$ cat config.mk
export PLATFORM = asap7
export DESIGN_NAME = cla_alu_pipe
export DESIGN_NICKNAME = d
export VERILOG_FILES = /design/src/rtl/cla_alu_pipe_pkg.sv /design/src/rtl/cla_alu_pipe_group.sv /design/src/rtl/cla_alu_pipe.sv
export SDC_FILE = /design/constraint.sdc
export NUM_CORES = 1
export LEC_CHECK = 0
export CORE_MARGIN = 2
export CORE_UTILIZATION = 50
export CORNER = TC
export DETAILED_ROUTE_END_ITERATION = 6
export DONT_BUFFER_PORTS = 1
export PLACE_DENSITY_LB_ADDON = 0.08
export SYNTH_ARGS = -nofsm -noshare
export SYNTH_HDL_FRONTEND = slang
export SYNTH_SLANG_ARGS = --single-unit
$ cat constraint.sdc
# times in ps, capacitances in fF
create_clock -name clk -period 400 [get_ports clk]
set_input_delay 40 -clock clk [delete_from_list [all_inputs] [get_ports clk]]
set_output_delay 40 -clock clk [all_outputs]
set_load 3 [all_outputs]
$ cat src/rtl/cla_alu_pipe_pkg.sv
// cla_alu_pkg: op encoding, flag bit positions and flag width shared by the ALU pipeline
package cla_alu_pkg;
  typedef enum logic [1:0] {OP_ADD = 2'd0, OP_SUB = 2'd1, OP_ADC = 2'd2, OP_SBC = 2'd3} op_e;
  localparam int FLG_V = 4;
  localparam int FLG_C = 3;
  localparam int FLG_N = 2;
  localparam int FLG_Z = 1;
  localparam int FLG_P = 0;
  localparam int FLAGS_W = 5;
endpackage

$ cat src/rtl/cla_alu_pipe_group.sv
// cla_group: G-bit lookahead group producing group propagate/generate and its local sum
module cla_group #(
  parameter int G = 4
) (
  input  logic [G-1:0] a,
  input  logic [G-1:0] b,
  input  logic         cin,
  output logic         pg,
  output logic         gg,
  output logic [G-1:0] sum
);
  logic c;
  always_comb begin
    c = cin;
    pg = 1'b1;
    gg = 1'b0;
    sum = '0;
    for (int j = 0; j < G; j++) begin
      sum[j] = a[j] ^ b[j] ^ c;
      c = (a[j] & b[j]) | ((a[j] ^ b[j]) & c);
      gg = (a[j] & b[j]) | ((a[j] ^ b[j]) & gg);
      pg = pg & (a[j] ^ b[j]);
    end
  end
endmodule

$ cat src/rtl/cla_alu_pipe.sv
// cla_alu_pipe: two-stage CLA add/sub with valid/ready, carry chaining and {V,C,N,Z,P} flags.
// Define CLA_ALU_PIPE_SAT_EN to clamp signed overflow instead of wrapping.
module cla_alu_pipe
  import cla_alu_pkg::*;
#(
  parameter int N = 16,
  parameter int G = 4
) (
  input  logic               clk,
  input  logic               rst,
  input  logic               in_valid,
  output logic               in_ready,
  input  logic [1:0]         op,
  input  logic [N-1:0]       a,
  input  logic [N-1:0]       b,
  output logic               out_valid,
  input  logic               out_ready,
  output logic [N-1:0]       sum,
  output logic [FLAGS_W-1:0] flags
);
  localparam int NG = N / G;
  logic               stall, ld, cin, c, v;
  op_e                op_in, op_q, op_d;
  logic [N-1:0]       b_eff, a_q, a_d, b_q, b_d, p_q, p_d, g_q, g_d, cbit, raw, res;
  logic [NG-1:0]      pg_d, gg_d, pg_q, gg_q;
  logic [NG:0]        gc;
  logic [N-1:0]       grp_sum_unused;
  logic               unused_top_pg;
  logic               s1_valid_q, s1_valid_d, out_valid_q, out_valid_d, c_reg_q, c_reg_d;
  logic [N-1:0]       sum_q, sum_d;
  logic [FLAGS_W-1:0] flags_q, flags_d, flags_new;
  assign stall = out_valid_q & ~out_ready;
  assign in_ready = ~stall;
  assign out_valid = out_valid_q;
  assign sum = sum_q;
  assign flags = flags_q;
  assign op_in = op_e'(op);
  assign b_eff = (op_in == OP_SUB || op_in == OP_SBC) ? ~b : b;
  // Only the group P/G feed stage 2; the group-local sums are recomputed once the carry is known
  for (genvar i = 0; i < NG; i++) begin : g_grp
    cla_group #(.G(G)) u_grp (
      .a(a[i*G +: G]), .b(b_eff[i*G +: G]), .cin(1'b0),
      .pg(pg_d[i]), .gg(gg_d[i]), .sum(grp_sum_unused[i*G +: G])
    );
  end
  assign unused_top_pg = ^{p_q, g_q, grp_sum_unused};
  always_comb begin
    cin = op_q == OP_ADD ? 1'b0 : op_q == OP_SUB ? 1'b1 : c_reg_q;
    gc = '0;
    cbit = '0;
    gc[0] = cin;
    for (int i = 0; i < NG; i++) gc[i+1] = gg_q[i] | (pg_q[i] & gc[i]);
    for (int i = 0; i < NG; i++) begin
      cbit[i*G] = gc[i];
      for (int j = 1; j < G; j++) cbit[i*G+j] = g_q[i*G+j-1] | (p_q[i*G+j-1] & cbit[i*G+j-1]);
    end
    raw = a_q ^ b_q ^ cbit;
    c = gc[NG];
    v = (a_q[N-1] == b_q[N-1]) & (raw[N-1] != a_q[N-1]);
`ifdef CLA_ALU_PIPE_SAT_EN
    res = v ? {a_q[N-1], {(N-1){~a_q[N-1]}}} : raw;
`else
    res = raw;
`endif
    flags_new = '0;
    flags_new[FLG_V] = v;
    flags_new[FLG_C] = c;
    flags_new[FLG_N] = res[N-1];
    flags_new[FLG_Z] = ~|res;
    flags_new[FLG_P] = ~^res;
    ld = ~stall & s1_valid_q;
    s1_valid_d = stall ? s1_valid_q : in_valid;
    op_d = stall ? op_q : op_in;
    a_d = stall ? a_q : a;
    b_d = stall ? b_q : b_eff;
    p_d = stall ? p_q : a ^ b_eff;
    g_d = stall ? g_q : a & b_eff;
    out_valid_d = stall ? out_valid_q : s1_valid_q;
    sum_d = ld ? res : sum_q;
    flags_d = ld ? flags_new : flags_q;
    c_reg_d = ld ? c : c_reg_q;
  end
  always_ff @(posedge clk) begin
    op_q <= op_d;
    a_q <= a_d;
    b_q <= b_d;
    p_q <= p_d;
    g_q <= g_d;
    pg_q <= stall ? pg_q : pg_d;
    gg_q <= stall ? gg_q : gg_d;
  end
  always_ff @(posedge clk) begin
    if (rst) begin
      s1_valid_q <= 1'b0;
      out_valid_q <= 1'b0;
      sum_q <= '0;
      flags_q <= '0;
      c_reg_q <= 1'b0;
    end else begin
      s1_valid_q <= s1_valid_d;
      out_valid_q <= out_valid_d;
      sum_q <= sum_d;
      flags_q <= flags_d;
      c_reg_q <= c_reg_d;
    end
  end
endmodule

==> results of run 1 <==
==> worst max-delay path by stage <==
stage,slack [ps],endpoint,startpoint,cells after the start
global placement,7,flags[0],op_q[1],11
floorplan,9,flags[0],op_q[0],11
detailed placement,2,flags[0],op_q[0],11
global route,-10,flags[0],op_q[1],11
finish,-0.4,flags[0],op_q[1],11
CTS,-0.2,flags[0],op_q[0],11
==> per-layer routing <==
layer | share of wire | up-vias | wire (um) | global-route usage
M3 | 0.44 | 148 | 529 | 0.111
M1 | - | 1700 | - | -
M5 | 0.044 | 0 | 53 | 0.0254
M6 | 0 | 0 | 0 | 0
M7 | 0 | - | 0 | 0
M4 | 0.073 | 40 | 88 | 0.0234
M2 | 0.44 | 2259 | 527 | 0.139
==> metrics by stage <==
stage	util	hold slack [ps]	std cells	setup WS, ps
global placement	0.532	36.1	563	6.67
CTS	0.570	0.270	620	-0.201
finish	0.572	4.99	622	-0.411
global route	0.572	0.00937	622	-10.0
floorplan	-	48.2	490	9.06
detailed placement	0.532	35.8	563	1.51
==> power by group through the flow <==
stage | Combinational, W | Clock (W) | Sequential [W]
floorplan | 0.000288 | 0 | 0.000329
global placement | 0.000316 | 0 | 0.000332
detailed placement | 0.000320 | 0 | 0.000332
CTS | 0.000333 | 0.000185 | 0.000322
global route | 0.000348 | 0.000192 | 0.000324
finish | 0.000333 | 0.000182 | 0.000322
==> cells in the final DEF, fill, tap and decap left out, drive strengths merged, types with 3 or more instances in the layout <==
cell type,synthesis,final
INV,39,42
OA21,35,35
OR2,6,6
NOR3,4,4
OA211,23,23
AND2,9,9
AND4,6,6
NOR2,40,40
AO221,3,3
DFFHQN,88,88
XNOR2,43,43
NAND2,31,31
BUF,26,71
XOR2,34,34
AOI21,4,4
AO21,58,58
AND3,18,18
AOI211,4,4
MAJ,8,8
==> cell families (layout without fill, tap and decap cells) <==
kind of cell | count (synthesis) | in the layout | share of synthesized area
flops | 88 | 88 | 0.380
simple gates | 122 | 122 | 0.169
buf+inv | 65 | 113 | 0.0533
fa+ha+maj | 8 | 8 | 0.0155
compound gates | 130 | 130 | 0.198
xor+xnor | 77 | 77 | 0.184
==> cell usage after synthesis (all sizes together) <==
cell type | number | share of area
DFFHQN | 88 | 0.38
AO21 | 58 | 0.075
XNOR2 | 43 | 0.10
NOR2 | 40 | 0.052
INV | 39 | 0.025
OA21 | 35 | 0.053
XOR2 | 34 | 0.081
NAND2 | 31 | 0.040
BUF | 26 | 0.028
OA211 | 23 | 0.040
AND3 | 18 | 0.024
AND2 | 9 | 0.013
MAJ | 8 | 0.016
AND4 | 6 | 0.0093
OR2 | 6 | 0.0082
AOI211 | 4 | 0.010
AOI21 | 4 | 0.0069
NOR3 | 4 | 0.0095
AO221 | 3 | 0.0065
AND5 | 2 | 0.0035
NAND3 | 2 | 0.0047
OAI21 | 2 | 0.0035
OR3 | 2 | 0.0026
OR4 | 2 | 0.0030
AO211 | 1 | 0.0035
==> layout make-up <==
type,instances,area [um^2],share of cell area
Clock buffer,13,1.84,0.0245
Tap cell,84,2.45,0.0327
Multi-Input combinational cell,337,38.4,0.512
Sequential cell,88,25.7,0.342
Timing Repair Buffer,58,4.65,0.0621
Inverter,39,1.75,0.0234
Clock inverter,3,0.219,0.00292
==> timing repair <==
item,CTS,global route
setup buffers,1,1
setup endpoints to repair,1,2
pin swaps,2,3
gates resized for setup,0,2
hold endpoints to repair,50,1
cloned,0,0
hold buffers,40,1
==> registers in the layout, summed over array words and instances, names as in the netlist <==
signal      cells
sum            15
s1_valid_q      1
pg_q            4
g_q            12
b_q            16
out_valid       1
p_q            12
op_q            2
a_q            16
gg_q            4
flags           5
==> worst max-delay path, cell delays in order, from the launching register on <==
cell	delay [ps]
DFFHQNx1	63
AND2x4	26
AO21x2	32
OR4x1	40
AND3x2	23
OA21x2	29
XNOR2x1	29
XNOR2x1	26
OA211x2	39
OR4x1	43
XNOR2x1	24
AOI21x1	12
==> impl_metrics.py, run 1 <==
metrics = {
    "pwr": {
        "p_sw_w": 0.000260,
        "cellLeakagePower_nw": 61.0,
        "switching_share": 0.311,
        "p_comb_frac": 0.398,
        "p_per_area_mw_per_mm2": 11200,
        "finalPower_w": 0.000837,
        "p_int_w": 0.000577,
        "clockPowerShare": 0.217,
        "vdd_ir_drop_max_uv": 3590,
        "sequentialPowerShare": 0.384,
    },
    "floorplan": {
        "dieArea_um2": 244,
        "ios": 61,
        "die_w_um": 15.6,
        "die_h_um": 15.6,
        "rows": 42,
        "core_area_um2": 131,
        "start_util": 0.516,
    },
    "synth": {
        "synth_area_um2": 67.6,
        "ys_ff_latch": 88,
        "yosysSeqAreaShare": 0.380,
        "synthCells": 490,
        "synth_nets": 528,
        "yosysWarnings": 1,
        "syn_area_per_cell_um2": 0.138,
        "synth.distinct_cells": 31,
    },
    "route": {
        "drc": 0,
        "totalWireLength_um": 1200,
        "vias_per_cell": 6.67,
        "dr.pass1.iters": 4,
        "drt-wirelength-per-cell_um": 1.93,
        "ant_nets": 0,
        "via_count": 4147,
        "drtIter0Drc": 96,
    },
    "clock_network": {
        "cts_max_level": 3,
        "tritoncts": "built",
        "clock_sinks": 88,
        "clk_path_buf_depth": 2,
        "clk_pin_slew_worst_paths_ps": 26,
        "clk_latency_ps": 66,
        "root_buffer": "BUFx4",
        "numCtsBuffers": 9,
    },
    "final_layout": {
        "final_nets": 571,
        "layout-drive-gt1-share": 0.431,
        "design_area_um2": 74.9,
        "nFillCells": 685,
        "areaGrowthSynthToFinish_pct": 10.8,
        "diodes": 0,
    },
    "status": {
        "violations": "setup timing",
        "status": "complete, but fails checks",
    },
    "job": {
        "cap_viol_max_count": 0,
    },
    "setup_path": {
        "crit_arrival_ps": 452,
        "path_class": "flip-flop to flip-flop",
        "end_kind": "flip-flop",
        "ff2ff_path_depth": 11,
        "path_max_fanout": 5,
        "worstPathRequired_ps": 451,
        "timing.rr.start": "op_q[1]",
        "ff2ff_setup_slack_ps": -0.4,
        "timing.critical_path.from_type": "flip-flop",
        "r2r_end": "flags[0]",
    },
    "sta": {
        "rsz0062_at_grt": "yes",
        "fin_setup_tns_ps": -0.411,
        "setup_violations": 1,
        "tightestPinTransition_ps": 142,
        "final_hold_viol_count": 0,
        "slew_viol_final": 0,
        "finalCriticalPeriod_ps": 400,
        "fin_ws_ps": -0.411,
        "finClkSkew_ps": 4.97,
        "timing.fmax_mhz": 2500,
        "finalCritPeriodShare": 1.00,
        "relSlewSlack": 0.557,
    },
    "min_path": {
        "hp-start": "b[11]",
        "min_to": "b_q[11]",
        "min_path_type": "input pin to flip-flop",
        "hold_depth": 2,
    },
    "place": {
        "hpwl_um": 878,
        "placed_area_um2": 69.7,
        "portBuffers": 0,
        "gp_congestion": 0.553,
    },
    "global_route": {
        "grt_max_degree": 48,
        "track_usage": 0.0609,
        "grt_pass1_wl_um": 1930,
        "grt_overflow": 0,
        "grt_pass1_vias": 3978,
    },
}
Note: power is estimated with default switching activity, not from simulation.
==> inputs of run 2 (changes only) <==
==> constraint.sdc (replaced) <==
# times in ps, capacitances in fF
create_clock -name clk -period 475 [get_ports clk]
set_input_delay 47.5 -clock clk [delete_from_list [all_inputs] [get_ports clk]]
set_output_delay 47.5 -clock clk [all_outputs]
set_load 3 [all_outputs]
==> run 2 against run 1 <==
- the flow now finishes without violations
- cell count is 3.2% lower
- wire length is 2.1% lower
- first-iteration DRC count is 22% higher
- critical endpoint unchanged
- largest power group is now sequential cells
==> impl_metrics.py, run 2 (synthesized netlist as in run 1, its figures left out) <==
metrics = {
    "setup_path": {
        "worstPathRequired_ps": 525,
        "end_kind": "flip-flop",
        "slowest_stage": "DFFHQNx1",
        "timing.critical_path.from_type": "flip-flop",
        "path_class": "flip-flop to flip-flop",
        "slowest_delay_ps": 61,
        "path_max_fanout": 5,
        "path_cells": "AND2x4, AO21x2, OR4x1, AND3x2, OA21x2, XNOR2x1, XNOR2x1, OA211x2, OR4x1, XNOR2x1, AOI21x1",
        "crit_arrival_ps": 458,
        "crit_top_cell": "XNOR2x1",
    },
    "final_layout": {
        "fin_util": 0.554,
        "final_nets": 554,
        "multi_input_area_um2": 38.3,
        "mostFrequentLayoutCells": "88 x DFFHQNx1, 57 x AO21x1, 40 x NOR2x1",
        "final_common_cell": "DFFHQNx1",
        "areaGrowthSynthToFinish_pct": 7.40,
        "diodes": 0,
        "nFillCells": 678,
        "layout-drive-gt1-share": 0.405,
        "ff_latch_area_um2": 25.7,
    },
    "sta": {
        "fin_ws_ps": 67.5,
        "fin_setup_tns_ps": 0,
        "finClkSkew_ps": 4.27,
        "slew_viol_final": 0,
        "setup_violations": 0,
        "finalCritPeriodShare": 0.858,
        "tightestPinTransition_ps": 153,
        "timing.fmax_mhz": 2450,
        "rsz0062_at_grt": "no",
        "final_hold_viol_count": 0,
        "finalCriticalPeriod_ps": 408,
        "relSlewSlack": 0.521,
    },
    "pwr": {
        "p_int_w": 0.000440,
        "vdd_ir_drop_max_uv": 2490,
        "sequentialPowerShare": 0.420,
        "clockPowerShare": 0.172,
        "p_per_area_mw_per_mm2": 8880,
        "switching_share": 0.317,
        "p_sw_w": 0.000205,
        "cellLeakagePower_nw": 57.6,
        "p_comb_frac": 0.407,
    },
    "global_route": {
        "grt_overflow": 0,
        "track_usage": 0.0594,
        "grt_pass1_vias": 3832,
        "grt_max_degree": 71,
        "grt_pass1_wl_um": 1880,
    },
    "floorplan": {
        "die_w_um": 15.6,
        "dieArea_um2": 244,
        "die_h_um": 15.6,
        "core_area_um2": 131,
        "rows": 42,
        "start_util": 0.516,
        "ios": 61,
    },
    "route": {
        "totalWireLength_um": 1170,
        "drtIter0Drc": 117,
        "drt-wirelength-per-cell_um": 1.95,
        "vias_per_cell": 6.78,
        "via_count": 4079,
        "dr.pass1.iters": 4,
        "ant_nets": 0,
        "drc": 0,
    },
    "job": {
        "cap_viol_max_count": 0,
    },
    "place": {
        "gp_congestion": 0.539,
        "dp_slack_ps": 68.5,
        "portBuffers": 0,
        "hpwl_um": 847,
    },
    "clock_network": {
        "cts-hold-fix-buffers": 29,
        "clk_path_buf_depth": 2,
        "clock_sinks": 88,
        "cts_max_level": 3,
        "numCtsBuffers": 9,
        "root_buffer": "BUFx4",
        "post-cts-setup-buffers": 0,
        "clk_latency_ps": 65,
        "clk_pin_slew_worst_paths_ps": 23,
        "cts-resized-gates": 0,
        "tritoncts": "built",
    },
    "min_path": {
        "min_path_type": "input pin to flip-flop",
    },
    "status": {
        "status": "finished, final reports clean",
    },
}
-- run 2: worst max-delay path: cells and delay by family, from the launching register on --
family	cells	cell delay [ps]
AOI/OAI and AO/OA	4	113
DFF	1	61
and+or+nand+nor	4	132
xor gates and xnor gates	3	86
-- run 2: routing by layer --
layer / vias to the layer above / GRT usage / wire, um
M5: 0 / 0.0244 / 55
M3: 173 / 0.107 / 506
M6: 0 / 0 / 0
M4: 44 / 0.0257 / 104
M7: - / 0 / 0
M1: 1666 / - / -
M2: 2196 / 0.135 / 507
-- run 2: per-stage QoR --
| stage | total power, W | hold slack, ps | cells | instance area, um^2 |
|---|---|---|---|---|
| after floorplan | 0.000520 | 55.7 | 490 | 67.6 |
| after global placement | 0.000535 | 43.4 | 552 | 68.7 |
| after detailed placement | 0.000537 | 43.6 | 552 | 68.7 |
| after CTS | 0.000648 | 0.538 | 594 | 72.0 |
| after global routing | 0.000668 | 0.0177 | 602 | 72.6 |
| final | 0.000645 | 4.49 | 602 | 72.6 |
-- run 2: worst paths after layout --
| kind | end | slack, ps | cells past startpoint | startpoint |
|---|---|---|---|---|
| max | flags[0] | 67 | 11 | op_q[0] |
| min | a_q[9] | 4 | 2 | a[9] |
| max reg2reg | flags[0] | 67 | 11 | op_q[0] |
| min reg2reg | flags[4] | 58 | 1 | flags[4] |
-- run 2: power groups by stage --
| stage | Combinational, W | Clock, W | Sequential (W) |
|---|---|---|---|
| 4_1_cts | 0.000263 | 0.000113 | 0.000271 |
| 5_1_grt | 0.000275 | 0.000120 | 0.000273 |
| 3_5_place_dp | 0.000257 | 0 | 0.000280 |
| 6_report | 0.000263 | 0.000111 | 0.000271 |
| 3_3_place_gp | 0.000255 | 0 | 0.000280 |
| 2_1_floorplan | 0.000243 | 0 | 0.000277 |
-- run 2: area by class of cell --
class / count / share of cell area
clock buffers: 12 / 0.0163
clock inverters: 1 / 0.00100
inverters: 39 / 0.0239
multi-input cells: 337 / 0.528
flip-flops and latches: 88 / 0.353
well taps: 84 / 0.0337
repair buffers: 41 / 0.0436
